### src/rtl/branch_stall_if.sv
// Fetch-side view of the branch stall unit: instruction in, branch status out.
// The fetch stage drives the master side; the stall unit sits on the slave side.
interface branch_stall_if #(
    parameter int CNT_WIDTH = 16
);
    logic [31:0]          Inst;
    logic                 Inst_valid;
    logic                 Br_Resolved;
    logic                 Br_Detected;
    logic [1:0]           Br_Type;
    logic                 Stall;
    logic                 Busy;
    logic [CNT_WIDTH-1:0] Br_Count;

    modport master (
        output Inst,
        output Inst_valid,
        output Br_Resolved,
        input  Br_Detected,
        input  Br_Type,
        input  Stall,
        input  Busy,
        input  Br_Count
    );

    modport slave (
        input  Inst,
        input  Inst_valid,
        input  Br_Resolved,
        output Br_Detected,
        output Br_Type,
        output Stall,
        output Busy,
        output Br_Count
    );
endinterface

### src/rtl/branch_stall_unit.sv
// Detects RV32I branches/jumps at fetch and freezes fetch/decode, either for a
// fixed number of cycles or until the branch outcome is reported resolved.
module branch_stall_unit #(
    parameter int STALL_CYCLES = 3,
    parameter int RESOLVE_MODE = 0,
    parameter int CNT_WIDTH    = 16
) (
    input  logic           clk,
    input  logic           rst,
    branch_stall_if.slave  bus
);

    typedef enum logic [1:0] {
        S_IDLE  = 2'd0,
        S_STALL = 2'd1,
        S_WAIT  = 2'd2
    } state_t;

    localparam logic [3:0] LP_STALL_LEN = 4'(STALL_CYCLES);
    localparam logic [1:0] LP_BT_NONE   = 2'b00;
    localparam logic [1:0] LP_BT_COND   = 2'b01;
    localparam logic [1:0] LP_BT_JAL    = 2'b10;
    localparam logic [1:0] LP_BT_JALR   = 2'b11;

    state_t               r_state;
    state_t               w_state_next;
    logic [3:0]           r_stall_cnt;
    logic [3:0]           w_stall_cnt_next;
    logic                 r_br_detected;
    logic                 w_br_detected_next;
    logic [1:0]           r_br_type;
    logic [1:0]           w_br_type_next;
    logic                 r_stall;
    logic                 w_stall_next;
    logic [CNT_WIDTH-1:0] r_br_count;
    logic [CNT_WIDTH-1:0] w_br_count_next;

    logic [6:0]           w_opcode;
    logic [2:0]           w_funct3;
    logic [1:0]           w_class;
    logic                 w_accept;
    logic                 w_unused_inst_bits;

    assign w_opcode = bus.Inst[6:0];
    assign w_funct3 = bus.Inst[14:12];
    assign w_unused_inst_bits = ^{bus.Inst[31:15], bus.Inst[11:7]};

    // funct3 010/011 under the branch opcode are unallocated, so not branches
    always_comb begin
        w_class = LP_BT_NONE;
        case (w_opcode)
            7'b1100011: begin
                if ((w_funct3 != 3'b010) && (w_funct3 != 3'b011)) begin
                    w_class = LP_BT_COND;
                end
            end
            7'b1101111: w_class = LP_BT_JAL;
            7'b1100111: begin
                if (w_funct3 == 3'b000) begin
                    w_class = LP_BT_JALR;
                end
            end
            default: w_class = LP_BT_NONE;
        endcase
    end

    assign w_accept = (r_state == S_IDLE) && bus.Inst_valid && (w_class != LP_BT_NONE);

    always_ff @(posedge clk or posedge rst) begin
        if (rst) begin
            r_state <= S_IDLE;
        end else begin
            r_state <= w_state_next;
        end
    end

    always_comb begin
        w_state_next = r_state;
        case (r_state)
            S_IDLE: begin
                if (w_accept) begin
                    w_state_next = (RESOLVE_MODE != 0) ? S_WAIT : S_STALL;
                end
            end
            S_STALL: begin
                if (r_stall_cnt <= 4'd1) begin
                    w_state_next = S_IDLE;
                end
            end
            S_WAIT: begin
                if (bus.Br_Resolved) begin
                    w_state_next = S_IDLE;
                end
            end
            default: w_state_next = S_IDLE;
        endcase
    end

    // Next values of the registered outputs; everything leaves on a clock edge
    always_comb begin
        w_stall_cnt_next   = r_stall_cnt;
        w_br_detected_next = w_accept;
        w_br_type_next     = r_br_type;
        w_stall_next       = (w_state_next != S_IDLE);
        w_br_count_next    = r_br_count;

        if (w_accept) begin
            w_br_type_next   = w_class;
            w_stall_cnt_next = (RESOLVE_MODE != 0) ? 4'd0 : LP_STALL_LEN;
            if (r_br_count != {CNT_WIDTH{1'b1}}) begin
                w_br_count_next = r_br_count + 1'b1;
            end
        end else if (w_state_next == S_IDLE) begin
            w_br_type_next   = LP_BT_NONE;
            w_stall_cnt_next = 4'd0;
        end else if ((r_state == S_STALL) && (r_stall_cnt != 4'd0)) begin
            w_stall_cnt_next = r_stall_cnt - 4'd1;
        end
    end

    always_ff @(posedge clk or posedge rst) begin
        if (rst) begin
            r_stall_cnt   <= 4'd0;
            r_br_detected <= 1'b0;
            r_br_type     <= LP_BT_NONE;
            r_stall       <= 1'b0;
            r_br_count    <= '0;
        end else begin
            r_stall_cnt   <= w_stall_cnt_next;
            r_br_detected <= w_br_detected_next;
            r_br_type     <= w_br_type_next;
            r_stall       <= w_stall_next;
            r_br_count    <= w_br_count_next;
        end
    end

    assign bus.Br_Detected = r_br_detected;
    assign bus.Br_Type     = r_br_type;
    assign bus.Stall       = r_stall;
    assign bus.Busy        = r_stall;
    assign bus.Br_Count    = r_br_count;

endmodule
### src/flat_wrapper.sv
// flat-port wrapper written by rule: the top's interface ports become plain ports
module branch_stall_unit_flat 
#(
    parameter int STALL_CYCLES = 3,
    parameter int RESOLVE_MODE = 0,
    parameter int CNT_WIDTH    = 16
)
  (clk, rst, bus_Inst, bus_Inst_valid, bus_Br_Resolved, bus_Br_Detected, bus_Br_Type, bus_Stall, bus_Busy, bus_Br_Count);
  branch_stall_if #(.CNT_WIDTH(CNT_WIDTH)) bus_i ();
  input  logic clk;
  input  logic rst;
  input wire logic [$bits(bus_i.Inst)-1:0] bus_Inst;
  input wire logic [$bits(bus_i.Inst_valid)-1:0] bus_Inst_valid;
  input wire logic [$bits(bus_i.Br_Resolved)-1:0] bus_Br_Resolved;
  output wire logic [$bits(bus_i.Br_Detected)-1:0] bus_Br_Detected;
  output wire logic [$bits(bus_i.Br_Type)-1:0] bus_Br_Type;
  output wire logic [$bits(bus_i.Stall)-1:0] bus_Stall;
  output wire logic [$bits(bus_i.Busy)-1:0] bus_Busy;
  output wire logic [$bits(bus_i.Br_Count)-1:0] bus_Br_Count;
  assign bus_i.Inst = bus_Inst;
  assign bus_i.Inst_valid = bus_Inst_valid;
  assign bus_i.Br_Resolved = bus_Br_Resolved;
  assign bus_Br_Detected = bus_i.Br_Detected;
  assign bus_Br_Type = bus_i.Br_Type;
  assign bus_Stall = bus_i.Stall;
  assign bus_Busy = bus_i.Busy;
  assign bus_Br_Count = bus_i.Br_Count;
  branch_stall_unit #(.STALL_CYCLES(STALL_CYCLES), .RESOLVE_MODE(RESOLVE_MODE), .CNT_WIDTH(CNT_WIDTH)) u_core (.clk(clk), .rst(rst), .bus(bus_i));
endmodule
### config.mk
export PLATFORM = asap7
export DESIGN_NAME = branch_stall_unit_flat
export DESIGN_NICKNAME = d
export VERILOG_FILES = /design/src/rtl/branch_stall_if.sv /design/src/rtl/branch_stall_unit.sv /design/src/flat_wrapper.sv
export SDC_FILE = /design/constraint.sdc
export NUM_CORES = 1
export LEC_CHECK = 0
export BUFFER_PORTS_ARGS = -buffer_cell BUFx2_ASAP7_75t_R
export CORE_MARGIN = 1.2
export CORE_UTILIZATION = 40
export CORNER = BC
export CTS_BUF_LIST = BUFx8_ASAP7_75t_R BUFx16f_ASAP7_75t_R
export CTS_CLUSTER_DIAMETER = 20
export DETAILED_ROUTE_END_ITERATION = 12
export PLACE_DENSITY = 0.65
export SLEW_MARGIN = 10
export SYNTH_ARGS = -nofsm -noshare
export SYNTH_HDL_FRONTEND = slang
export SYNTH_SLANG_ARGS = --single-unit
### constraint.sdc
# times in ps, capacitances in fF
create_clock -name clk -period 460 [get_ports clk]
set_input_delay 23 -clock clk [delete_from_list [all_inputs] [get_ports clk]]
set_output_delay 23 -clock clk [all_outputs]
set_load 2 [all_outputs]
==> results.md, run 1 <==
* Number of routed nets with antenna violations at 0
* Later-pin clock latency in the skew report at roughly 36 ps
* IO Pins at 57
* Clk sink count at 26
* M3 WL at 157 um
* Tmin final at 260.6 ps
* Post-CTS Resized at 0
* Reg2reg end: u_core.bus.Br_Count[11]$_DFFE_PP0P_
* Fraction of registers with async set/reset at 1.000
* CP Capture Type: flop
* First-pass GRT wire length at 571 um
* Postcts setup bufs at 0
* Post-synth cell types at 29
* Crit Path Max Fanout at 14
* RSZ-0062 raised after global routing: no
* Max-slew violation count at 0
* Hold Crit Start: bus_Inst[2]
* Commonest cells post-synth: INVx1 (36), DFFASRHQNx1 (26), NOR2x1 (8), XNOR2x1 (8)
* Yosys top cell area share at 0.4781
* Clock root cell: BUFx8
* Area growth syn-to-layout at 26.24%
* Total gr overflow at 0
* Worst vdd ir at 1.557 mV
* Setup_tns at 0 ps
* Final setup viols at 0
* CP top delay family: simple AND/OR/NAND/NOR gates
* Clock Path Buffers at 2
* Setup crit start kind: flop
* Total CTS buffers at 3
* Buf/Inv on CP at 0
* Final Non-Filler Cells at around 260
* Status: completed
* Initial core utilization at 0.4120
* Largest net degree at the start of global routing at 27
* Max-capacitance violation count at 0
* Slowest stage cell, crit path: OR5x1
* Worst path most repeated cell: OR5x1
* Cell Pwr Density at between 7000 and 8000 nW/um^2
* Vias per Instance at 5.598
* Htree depth at 1
* Via count at 1433
* LEAKAGE at between 10 and 15 nW
* End point of the worst hold path: u_core.bus.Br_Type[1]$_DFFE_PP0P_
* Placed cells at 252
* CP Data Required Time at 484 ps
* Endpoints failing hold at 0
* Overall power at 0.0001873 W
* First drt pass iteration count at 2
* Netlist Area Pre-Place at around 21 um^2
* Worst-Margin Slew at 158.9 ps
* R2r worst-path depth at 5
* FP Rows at 26
* Slowest cell delay on critical path at ~63 ps
* Clk pin slew, worst setup/hold paths at 14 ps
* # DRC at 0
* Worst Slack Setup Final at 199.4 ps
* Critical path, cell by cell: OR5x1 > OR4x1 > OR5x1 > AND5x1 > XNOR2x2
* Max Used Layer: M5
* Die Y at about 9.6 um
* Hold-fix buffers, CTS at 0
* Share of cells above drive strength 1 at 0.2843
* Core footprint at 50.04 um^2
* Most common cell in the synthesized netlist: INVx1
* Number of global-route vias before repair at 1292
* YS warnings at 1
* Die X at 9.579 um
* Drt wl/cell at 1.352 um
* Yosys reg bits at 26
* Reg-to-reg slack, setup at 199 ps
* Place WS at a little over 200 ps
* Area leader, netlist: DFFASRHQNx1
* Final WL at 346 um
* Slew HR at 0.5034
* M2 WL at between 100 and 150 um
* Average cell area after synthesis at 0.1422 um^2
* Crit path DAT at 284 ps
* Fmax at 3.838 GHz
* # diodes at 0
* Detail Placement HPWL at 265.4 um
* GRT Overall Usage at 0.04894
* Worst hold path class: primary input to flop
* Initial DRC count at 34
* Register area share after synthesis at 0.4781
* Prevailing post-synth register cell: DFFASRHQNx1
* Clock Skew at about 1.9 ps
* CP Class: flop to flop
* TritonCTS clock tree: built
* Largest cells by area after synthesis: DFFASRHQNx1 (48%), INVx1 (7.6%), XNOR2x1 (6.8%), AND4x2 (4.0%), NOR2x1 (3.4%)
* Period utilization at 0.5664
* Post-synthesis cell count at 145
* Port Buffer Count at 34
* Filler cells at 293
* Final net count at 241
* Die area at just over 90 um^2
* DR WL M4 at ~25 um
* Gpl congestion at 0.4882
* Hold path depth at 2
* FF-to-FF Start: u_core.bus.Br_Count[4]$_DFFE_PP0P_
[state kept, by name (all words and copies together) (netlist names)]
register	count
u_core.bus.Br_Count	16
u_core.r_stall_cnt	4
u_core.bus.Br_Type	2
u_core.r_state	2
u_core.bus.Br_Detected	1
u_core.bus.Busy	1
[worst register-to-register path: stages (launching register included)]
cell and delay [ps]:
DFFASRHQNx1 58, OR5x1 41, OR4x1 30, OR5x1 63, AND5x1 37, XNOR2x2 21
[worst max-delay path by stage]
stage / start / to / slack [ps] / cells past startpoint
6_report: u_core.bus.Br_Count[4]$_DFFE_PP0P_ / u_core.bus.Br_Count[11]$_DFFE_PP0P_ / 199 / 5
5_1_grt: u_core.bus.Br_Count[3]$_DFFE_PP0P_ / u_core.bus.Br_Count[11]$_DFFE_PP0P_ / 195 / 5
4_1_cts: u_core.bus.Br_Count[3]$_DFFE_PP0P_ / u_core.bus.Br_Count[11]$_DFFE_PP0P_ / 200 / 5
3_5_place_dp: u_core.bus.Br_Count[4]$_DFFE_PP0P_ / u_core.bus.Br_Count[11]$_DFFE_PP0P_ / 201 / 5
3_3_place_gp: u_core.bus.Br_Count[4]$_DFFE_PP0P_ / u_core.bus.Br_Count[11]$_DFFE_PP0P_ / 201 / 5
2_1_floorplan: u_core.bus.Br_Count[4]$_DFFE_PP0P_ / u_core.bus.Br_Count[1]$_DFFE_PP0P_ / 237 / 6
[logic make-up after synthesis]
family,Yosys count,synth area share
other cells,1,0.002122
xor+xnor,12,0.09901
compound gates,17,0.09477
simple gates,48,0.2284
flops,26,0.4781
buf+inv,41,0.09760
[report_power, final]
group | internal [W] | switching [W]
combinational | 0.0000197 | 0.0000243
sequential | 0.0000710 | 0.00000679
clock | 0.0000394 | 0.0000261
total | 0.000130 | 0.0000572
[cell type report]
type	count	area, um^2	share of cell area
Sequential cell	26	9.856	0.3787
Multi-Input combinational cell	77	8.704	0.3345
Timing Repair Buffer	34	2.479	0.09524
Inverter	37	1.633	0.06275
Tap cell	52	1.516	0.05826
Tie cell	26	1.137	0.04370
Clock buffer	4	0.6998	0.02689
[stage by stage]
step	utilization	instance area, um^2	hold slack (ps)
CTS	0.5201	26.03	5.701
floorplan	-	21.71	27.54
global placement	0.5061	25.33	40.30
finish	0.5201	26.03	5.941
detailed placement	0.5061	25.33	40.68
global route	0.5201	26.03	5.902
[metal layers]
layer / track usage / vias up
M7: 0 / -
M6: 0 / 0
M5: 0.02644 / 0
M4: 0.01587 / 26
M3: 0.08333 / 71
M2: 0.1170 / 778
M1: - / 558
[cell usage in the layout, fill, tap and decap left out, drive strengths merged]
cell type / count
DFFASRHQN: 26
OA22: 1
AO221: 2
AO21: 3
NOR2: 8
OR5: 5
TIEHI: 26
BUF: 38
AO32: 3
AND2: 2
AOI21: 3
XNOR2: 12
OR3: 4
NAND2: 7
OAI21: 3
AND5: 2
OA21: 2
INV: 37
AND3: 7
AND4: 9
OR2: 1
OR4: 3
(Power assumes the default switching activity.)
==> run 2: changes to the inputs <==
--- a/config.mk
+++ b/config.mk
@@ -12,7 +12,7 @@
 export CTS_BUF_LIST = BUFx8_ASAP7_75t_R BUFx16f_ASAP7_75t_R
 export CTS_CLUSTER_DIAMETER = 20
 export DETAILED_ROUTE_END_ITERATION = 12
-export PLACE_DENSITY = 0.65
+export PLACE_DENSITY = 0.67
 export SLEW_MARGIN = 10
 export SYNTH_ARGS = -nofsm -noshare
 export SYNTH_HDL_FRONTEND = slang
==> constraint.sdc (replaced) <==
# times in ps, capacitances in fF
create_clock -name clk -period 230 [get_ports clk]
set_input_delay 11.5 -clock clk [delete_from_list [all_inputs] [get_ports clk]]
set_output_delay 11.5 -clock clk [all_outputs]
set_load 2 [all_outputs]
==> run 2 against run 1 <==
  * Register-to-register slack got worse by 190 ps
  * Total power grew 100%
  * First-iteration DRC count shrank 79%
==> results.md, run 2 (same netlist as run 1, synthesis figures left out) <==
* Die X at 9.579 um (unchanged)
* First drt pass iteration count at 3 (was 2)
* Share of cells above drive strength 1 at 0.3468 (was 0.2843)
* Hold Crit Start: bus_Inst[2] (unchanged)
* Place WS at 5.631 ps (was 201.2 ps)
* Number of routed nets with antenna violations at 0 (unchanged)
* Slew HR at 0.4956 (was 0.5034)
* Largest net degree at the start of global routing at 27 (unchanged)
* CP top delay family: simple AND/OR/NAND/NOR gates (unchanged)
* Clock Skew at 2.016 ps (was 1.921 ps)
* # diodes at 0 (unchanged)
* TritonCTS clock tree: built (unchanged)
* Endpoints failing hold at 0 (unchanged)
* Reg2reg end: u_core.bus.Br_Count[1]$_DFFE_PP0P_ (was u_core.bus.Br_Count[11]$_DFFE_PP0P_)
* Period utilization at 0.9712 (was 0.5664)
* Vias per Instance at 5.474 (was 5.598)
* Status: completed (unchanged)
* FF-to-FF Start: u_core.bus.Br_Count[7]$_DFFE_PP0P_ (was u_core.bus.Br_Count[4]$_DFFE_PP0P_)
* Commonest non-fill, non-tap cells in the layout: BUFx2 (38), INVx1 (36), DFFASRHQNx1 (26), TIEHIx1 (26), BUFx3 (13) (was INVx1 (36), BUFx2 (34), DFFASRHQNx1 (26), TIEHIx1 (26))
* FP Rows at 26 (unchanged)
* Cell Pwr Density at 13610 nW/um^2 (was 7196 nW/um^2)
* Initial core utilization at 0.4120 (unchanged)
* IO Pins at 57 (unchanged)
* # DRC at 0 (unchanged)
* Final setup viols at 0 (unchanged)
* Overall power at 0.0003743 W (was 0.0001873 W)
* Worst vdd ir at 4.084 mV (was 1.557 mV)
* Later-pin clock latency in the skew report at 35 ps (was 36 ps)
* Worst Slack Setup Final at 6.620 ps (was 199.4 ps)
* Final WL at 368 um (was 346 um)
* Max-slew violation count at 0 (unchanged)
* DR WL M4 at 40 um (was 25 um)
* End point of the worst hold path: u_core.bus.Br_Type[1]$_DFFE_PP0P_ (unchanged)
* Initial DRC count at 7 (was 34)
* First-pass GRT wire length at 621 um (was 571 um)
* Gpl congestion at 0.5170 (was 0.4882)
* R2r worst-path depth at 6 (was 5)
* Max-capacitance violation count at 0 (unchanged)
* Psw at 0.0001204 W (was 0.00005720 W)
* Htree depth at 1 (unchanged)
* Setup crit start kind: flop (unchanged)
* LEAKAGE at 16.06 nW (was 14.37 nW)
* Clock root cell: BUFx8 (unchanged)
* Fmax at 4.477 GHz (was 3.838 GHz)
* Clk sink count at 26 (unchanged)
* Worst hold path class: primary input to flop (unchanged)
* M3 WL at 175 um (was 157 um)
* Die area at 91.76 um^2 (unchanged)
* Clk pin slew, worst setup/hold paths at 14 ps (about the same)
* Setup_tns at 0 ps (unchanged)
* Number of global-route vias before repair at 1433 (was 1292)
* Drt wl/cell at 1.343 um (was 1.352 um)
* Critical path, cell by cell: OR5x1 > OR4x1 > OR5x2 > BUFx3 > AND3x2 > XNOR2x1 (was OR5x1 > OR4x1 > OR5x1 > AND5x1 > XNOR2x2)
* Number of flip-flops in the largest register at 16 (unchanged)
* Worst-Margin Slew at 161.4 ps (was 158.9 ps)
* Reg-to-reg slack, setup at 7 ps (was 199 ps)
* M2 WL at 135 um (was 140 um)
* Hold path depth at 3 (was 2)
* CP Capture Type: flop (unchanged)
* Combinational Power Share at 0.286 (was 0.235)
* Detail Placement HPWL at 294.3 um (was 265.4 um)
* Port Buffer Count at 34 (unchanged)
* Sequential share of power at 0.400 (was 0.415)
* Total CTS buffers at 3 (unchanged)
* Via count at 1500 (was 1433)
* Core footprint at 50.04 um^2 (unchanged)
* GRT Overall Usage at 0.05287 (was 0.04894)
* Total gr overflow at 0 (unchanged)
* Die Y at 9.579 um (unchanged)
* Slowest cell delay on critical path at 49 ps (was 63 ps)
* RSZ-0062 raised after global routing: no (unchanged)
* Clock Path Buffers at 2 (unchanged)
* Final net count at 259 (was 241)
* Area growth syn-to-layout at 33.45% (was 26.24%)
* Commonest non-fill, non-tap cell in the layout: BUFx2 (was INVx1)
* Net Sw Frac at 0.3217 (was 0.3054)
* CP Class: flop to flop (unchanged)
* Crit Path Max Fanout at 7 (was 14)
* Tmin final at 223.4 ps (was 260.6 ps)
* CP Data Required Time at 253 ps (was 484 ps)
* Internal power at 0.0002539 W (was 0.0001301 W)
* Buf/Inv on CP at 1 (was 0)
* Crit path DAT at 247 ps (was 284 ps)
* Clock Power Share at 0.314 (was 0.350)
* Slowest stage cell, crit path: OR5x2 (was OR5x1)
[run 2: cell type report]
class	instances	area [um^2]
Fill cell	292	22.53
Sequential cell	26	9.856
Multi-Input combinational cell	77	8.719
Timing Repair Buffer	52	4.053
Inverter	37	1.633
Tap cell	52	1.516
Tie cell	26	1.137
Clock buffer	3	0.5249
Clock inverter	1	0.07290
[run 2: power groups by stage]
stage | Combinational [W] | Clock, W | Sequential (W)
2_1_floorplan | 0.0000653 | 0 | 0.000157
3_3_place_gp | 0.000106 | 0 | 0.000153
3_5_place_dp | 0.000106 | 0 | 0.000153
4_1_cts | 0.000107 | 0.000118 | 0.000150
5_1_grt | 0.000113 | 0.000124 | 0.000150
6_report | 0.000107 | 0.000118 | 0.000150
[run 2: what timing repair did]
action | 4_1_cts | 5_1_grt
endpoints found under the setup margin | 0 | 6
resized for setup | 0 | 1
hold buffers | 4 | 0
endpoints found under the hold margin | 2 | 0
setup buffers | 0 | 0
[run 2: worst min-delay path: stages]
cell	delay, ps
BUFx2	10
BUFx2	15
AO32x1	17
[run 2: metrics by stage]
step / cells / area [um^2] / hold slack, ps / utilization
floorplan: 170 / 21.71 / 16.04 / -
global placement: 266 / 26.61 / 32.60 / 0.5318
detailed placement: 266 / 26.61 / 32.49 / 0.5318
CTS: 274 / 27.50 / 5.367 / 0.5495
global route: 274 / 27.51 / 5.495 / 0.5498
finish: 274 / 27.51 / 5.887 / 0.5498
[run 2: layer usage]
| layer | part of all wire | GRT usage |
|---|---|---|
| M2 | 0.37 | 0.1143 |
| M3 | 0.48 | 0.1018 |
| M4 | 0.11 | 0.02268 |
| M5 | 0.046 | 0.02077 |
| M6 | 0 | 0 |
| M7 | 0 | 0 |
[run 2: worst max-delay path by stage]
stage | start | to | slack (ps) | cells past startpoint
after floorplan | u_core.bus.Br_Count[4]$_DFFE_PP0P_ | u_core.bus.Br_Count[1]$_DFFE_PP0P_ | 7 | 6
after global placement | u_core.bus.Br_Count[7]$_DFFE_PP0P_ | u_core.bus.Br_Count[1]$_DFFE_PP0P_ | 7 | 6
after detailed placement | u_core.bus.Br_Count[7]$_DFFE_PP0P_ | u_core.bus.Br_Count[1]$_DFFE_PP0P_ | 6 | 6
after CTS | u_core.bus.Br_Count[7]$_DFFE_PP0P_ | u_core.bus.Br_Count[1]$_DFFE_PP0P_ | 4 | 6
after global routing | u_core.bus.Br_Count[7]$_DFFE_PP0P_ | u_core.bus.Br_Count[1]$_DFFE_PP0P_ | 1 | 6
final | u_core.bus.Br_Count[7]$_DFFE_PP0P_ | u_core.bus.Br_Count[1]$_DFFE_PP0P_ | 7 | 6
==> run 3: changes to the inputs <==
--- a/config.mk
+++ b/config.mk
@@ -5,6 +5,7 @@
 export SDC_FILE = /design/constraint.sdc
 export NUM_CORES = 1
 export LEC_CHECK = 0
+export ABC_AREA = 1
 export BUFFER_PORTS_ARGS = -buffer_cell BUFx2_ASAP7_75t_R
 export CORE_MARGIN = 1.2
 export CORE_UTILIZATION = 40
@@ -12,7 +13,7 @@
 export CTS_BUF_LIST = BUFx8_ASAP7_75t_R BUFx16f_ASAP7_75t_R
 export CTS_CLUSTER_DIAMETER = 20
 export DETAILED_ROUTE_END_ITERATION = 12
-export PLACE_DENSITY = 0.67
+export PLACE_DENSITY = 0.66
 export SLEW_MARGIN = 10
 export SYNTH_ARGS = -nofsm -noshare
 export SYNTH_HDL_FRONTEND = slang
==> constraint.sdc (replaced) <==
# times in ps, capacitances in fF
create_clock -name clk -period 194 [get_ports clk]
set_input_delay 9.7 -clock clk [delete_from_list [all_inputs] [get_ports clk]]
set_output_delay 9.7 -clock clk [all_outputs]
set_load 2 [all_outputs]
==> run 3 against run 2 <==
  * The run now ends with setup timing unresolved
  * Total power shrank 3.2%
  * Global-route usage shrank 0.25 points
  * Clock skew shrank 0.30 ps
  * Core utilization is essentially flat
  * First-iteration DRC count grew 14%
  * Synthesized area grew 29%
==> results.md, run 3 <==
* Yosys top cell area share at 0.3694 (was 0.4781)
* Post-synthesis cell count at 191 (was 145)
* Net Sw Frac at 0.3111 (was 0.3217)
* CP Data Required Time at 216 ps (was 253 ps)
* Commonest non-fill, non-tap cells in the layout: BUFx2 (35), INVx1 (31), DFFASRHQNx1 (26), TIEHIx1 (26), BUFx3 (20) (was BUFx2 (38), INVx1 (36), DFFASRHQNx1 (26), TIEHIx1 (26), BUFx3 (13))
* Die area at 111.7 um^2 (was 91.76 um^2)
* Area leader, netlist: DFFASRHQNx1 (unchanged)
* Largest net degree at the start of global routing at 27 (unchanged)
* Internal power at 0.0002497 W (was 0.0002539 W)
* Place WS at -5.724 ps (was 5.631 ps)
* Status: finished with violations (was completed)
* CP Capture Type: flop (unchanged)
* Clk sink count at 26 (unchanged)
* Worst vdd ir at 3.824 mV (was 4.084 mV)
* Period utilization at 1.031 (was 0.9712)
* Tmin final at 200.1 ps (was 223.4 ps)
* Largest family of logic cells by synthesized area: simple AND/OR/NAND/NOR gates (unchanged)
* Detail Placement HPWL at 361.8 um (was 294.3 um)
* Hold path depth at 4 (was 3)
* LEAKAGE at 19.95 nW (was 16.06 nW)
* # diodes at 0 (unchanged)
* Number of global-route vias before repair at 1680 (was 1433)
* Die Y at 10.57 um (was 9.579 um)
* M2 GRT Util at 0.1143 (about the same)
* CP Class: flop to flop (unchanged)
* Number of routed nets with antenna violations at 0 (unchanged)
* FP Rows at 29 (was 26)
* Crit path DAT at 222 ps (was 247 ps)
* IO Pins at 57 (unchanged)
* Reg-to-reg slack, setup at -6 ps (was 7 ps)
* M3 WL at 209 um (was 175 um)
* Core footprint at 63.42 um^2 (was 50.04 um^2)
* First drt pass iteration count at 2 (was 3)
* Simple-gate share of the synthesized area at 0.3842 (was 0.2284)
* Clock root cell: BUFx8 (unchanged)
* Number of flip-flops in the largest register at 16 (unchanged)
* Crit Path Max Fanout at 8 (was 7)
* Max-capacitance violation count at 0 (unchanged)
* Clk pin slew, worst setup/hold paths at 14 ps (about the same)
* Combinational Power Share at 0.208 (was 0.286)
* Final net count at 311 (was 259)
* Port Buffer Count at 34 (unchanged)
* R2r worst-path depth at 8 (was 6)
* Total CTS buffers at 3 (unchanged)
* M2 WL at 172 um (was 135 um)
* # DRC at 0 (unchanged)
* Cell Pwr Density at 10400 nW/um^2 (was 13610 nW/um^2)
* Failing checks: setup timing
* Most common cell in the synthesized netlist: INVx1 (unchanged)
* Netlist Area Pre-Place at 26.68 um^2 (was 20.62 um^2)
* Commonest cells post-synth: INVx1 (33), DFFASRHQNx1 (26), NAND2x1 (24) (was INVx1 (36), DFFASRHQNx1 (26), NOR2x1 (8), XNOR2x1 (8))
* Complex-gate fraction of the synthesized area at 0.1191 (was 0.09477)
* Commonest non-fill, non-tap cell in the layout: BUFx2 (unchanged)
* Fraction of registers with async set/reset at 1.000 (unchanged)
* Die X at 10.57 um (was 9.579 um)
* Share of cells above drive strength 1 at 0.4270 (was 0.3468)
* Yosys reg bits at 26 (unchanged)
* Area growth syn-to-layout at 30.60% (was 33.45%)
* Worst Slack Setup Final at -6.101 ps (was 6.620 ps)
* Reg2reg end: u_core.bus.Br_Count[2]$_DFFE_PP0P_ (was u_core.bus.Br_Count[1]$_DFFE_PP0P_)
* M4 Usage GRT at 0.01344 (was 0.02268)
* Later-pin clock latency in the skew report at 35 ps (about the same)
* Endpoints failing hold at 0 (unchanged)
* Via count at 1730 (was 1500)
* Adder-Cell Fraction of Synth Area at 0 (unchanged)
* Max-slew violation count at 0 (unchanged)
* Psw at 0.0001128 W (was 0.0001204 W)
* Worst-Margin Slew at 58.77 ps (was 161.4 ps)
* WHS at 4.278 ps (was 5.887 ps)
* RSZ-0062 raised after global routing: yes (was no)
* Fmax at 4.997 GHz (was 4.477 GHz)
* Sequential share of power at 0.356 (was 0.400)
* M3 GRT Util at 0.09830 (was 0.1018)
* Initial core utilization at 0.4207 (was 0.4120)
* Worst hold path class: primary input to flop (unchanged)
* GRT Overall Usage at 0.05034 (was 0.05287)
* Clock Power Share at 0.436 (was 0.314)
* Register area share after synthesis at 0.3694 (was 0.4781)
* YS warnings at 1 (unchanged)
* Hold Crit Start: bus_Br_Resolved (was bus_Inst[2])
* First-pass GRT wire length at 728 um (was 621 um)
* Total gr overflow at 0 (unchanged)
* Vias per Instance at 5.211 (was 5.474)
* Final WL at 429 um (was 368 um)
* Average cell area after synthesis at 0.1397 um^2 (was 0.1422 um^2)
* Largest cells by area after synthesis: DFFASRHQNx1 (37%), NAND2x1 (7.9%), NOR2x1 (5.9%), AOI21x1 (5.7%), NOR2x2 (5.5%) (was DFFASRHQNx1 (48%), INVx1 (7.6%), XNOR2x1 (6.8%), AND4x2 (4.0%), NOR2x1 (3.4%))
* FF-to-FF Start: u_core.bus.Br_Count[0]$_DFFE_PP0P_ (was u_core.bus.Br_Count[7]$_DFFE_PP0P_)
* Prevailing post-synth register cell: DFFASRHQNx1 (unchanged)
* Post-synthesis xor/xnor area fraction at 0.04262 (was 0.09901)
* Htree depth at 1 (unchanged)
* Core Util, Final at 0.5494 (was 0.5498)
* Post-synth cell types at 29 (unchanged)
* Setup crit start kind: flop (unchanged)
* Slew HR at 0.8163 (was 0.4956)
* TritonCTS clock tree: built (unchanged)
* Most Used Layer, Global Route: M2 (unchanged)
* Gpl congestion at 0.5386 (was 0.5170)
* Clock Path Buffers at 2 (unchanged)
* Clock Skew at 1.718 ps (was 2.016 ps)
* End point of the worst hold path: u_core.r_state[1]$_DFF_PP0_ (was u_core.bus.Br_Type[1]$_DFFE_PP0P_)
* DR WL M4 at 23 um (was 40 um)
* Initial DRC count at 8 (was 7)
* Final setup viols at 13 (was 0)
* Drt wl/cell at 1.292 um (was 1.343 um)
run 3: changes by cell type in the layout (fill, tap and decap cells not counted), moves of 8 or more:
cell and change:
NAND2x2 +15, AOI21x1 +10, NOR2x1 +10, NOR2x2 +10
XNOR2x1 -8, NAND2x1 +11
run 3: worst max-delay path by stage:
stage / start / endpoint / slack [ps] / depth (start not counted)
2_1_floorplan: u_core.bus.Br_Count[0]$_DFFE_PP0P_ / u_core.bus.Br_Count[12]$_DFFE_PP0P_ / -10 / 8
3_3_place_gp: u_core.bus.Br_Count[0]$_DFFE_PP0P_ / u_core.bus.Br_Count[2]$_DFFE_PP0P_ / -4 / 8
3_5_place_dp: u_core.bus.Br_Count[0]$_DFFE_PP0P_ / u_core.bus.Br_Count[3]$_DFFE_PP0P_ / -6 / 8
4_1_cts: u_core.bus.Br_Count[0]$_DFFE_PP0P_ / u_core.bus.Br_Count[2]$_DFFE_PP0P_ / -7 / 8
5_1_grt: u_core.bus.Br_Count[0]$_DFFE_PP0P_ / u_core.bus.Br_Count[2]$_DFFE_PP0P_ / -16 / 8
6_report: u_core.bus.Br_Count[0]$_DFFE_PP0P_ / u_core.bus.Br_Count[2]$_DFFE_PP0P_ / -6 / 8
run 3: metrics by stage:
| stage | TNS (ps) | power, W | cell area [um^2] | cells |
|---|---|---|---|---|
| floorplan | -86.58 | 0.0001742 | 27.77 | 216 |
| global placement | -14.21 | 0.0002028 | 33.52 | 325 |
| detailed placement | -32.38 | 0.0002033 | 33.52 | 325 |
| CTS | -58.40 | 0.0003618 | 34.58 | 330 |
| global route | -168.7 | 0.0003733 | 34.85 | 332 |
| finish | -45.52 | 0.0003624 | 34.85 | 332 |
run 3: cells by family after synthesis:
group | after synthesis
XOR/XNOR | 7
buffers and inverters | 43
other | 1
AND/OR/NAND/NOR | 86
flip-flops | 26
AO/OA/AOI/OAI | 28
run 3: critical path, stage by stage (launching register included):
cell and delay, ps:
DFFASRHQNx1 50, NOR2x2 15, NAND2x2 15, NOR3x2 16, NAND3x2 17, NOR3x2 20, NAND2x2 27, AOI21x1 14
NOR2x2 8
run 3: timing repair:
action                                  in CTS  in global routing
pin swaps                                    9                  4
gates resized for setup                      5                  3
gates cloned                                 0                  0
hold buffers                                 1                  0
endpoints found under the setup margin      14                 19
endpoints found under the hold margin       26                  0
setup buffers                                0                  2
run 3: area by class of cell:
type	instances	area, um^2
fillers	377	28.58
multi-input cells	121	14.92
flip-flops and latches	26	9.856
repair buffers	56	4.447
inverters	41	2.100
well taps	58	1.691
tie cells	26	1.137
clock buffers	4	0.6998
run 3: power by group through the flow:
stage / registers [W] / clock network, W / logic [W]
2_1_floorplan: 0.000133 / 0 / 0.0000411
3_3_place_gp: 0.000132 / 0 / 0.0000705
3_5_place_dp: 0.000132 / 0 / 0.0000710
4_1_cts: 0.000129 / 0.000161 / 0.0000716
5_1_grt: 0.000129 / 0.000165 / 0.0000794
6_report: 0.000129 / 0.000158 / 0.0000752
run 3: per-layer routing:
| metal | part of all wire | vias to the layer above |
|---|---|---|
| M1 | - | 712 |
| M2 | 0.40 | 932 |
| M3 | 0.49 | 62 |
| M4 | 0.054 | 24 |
| M5 | 0.054 | 0 |
| M6 | 0 | 0 |
| M7 | 0 | - |
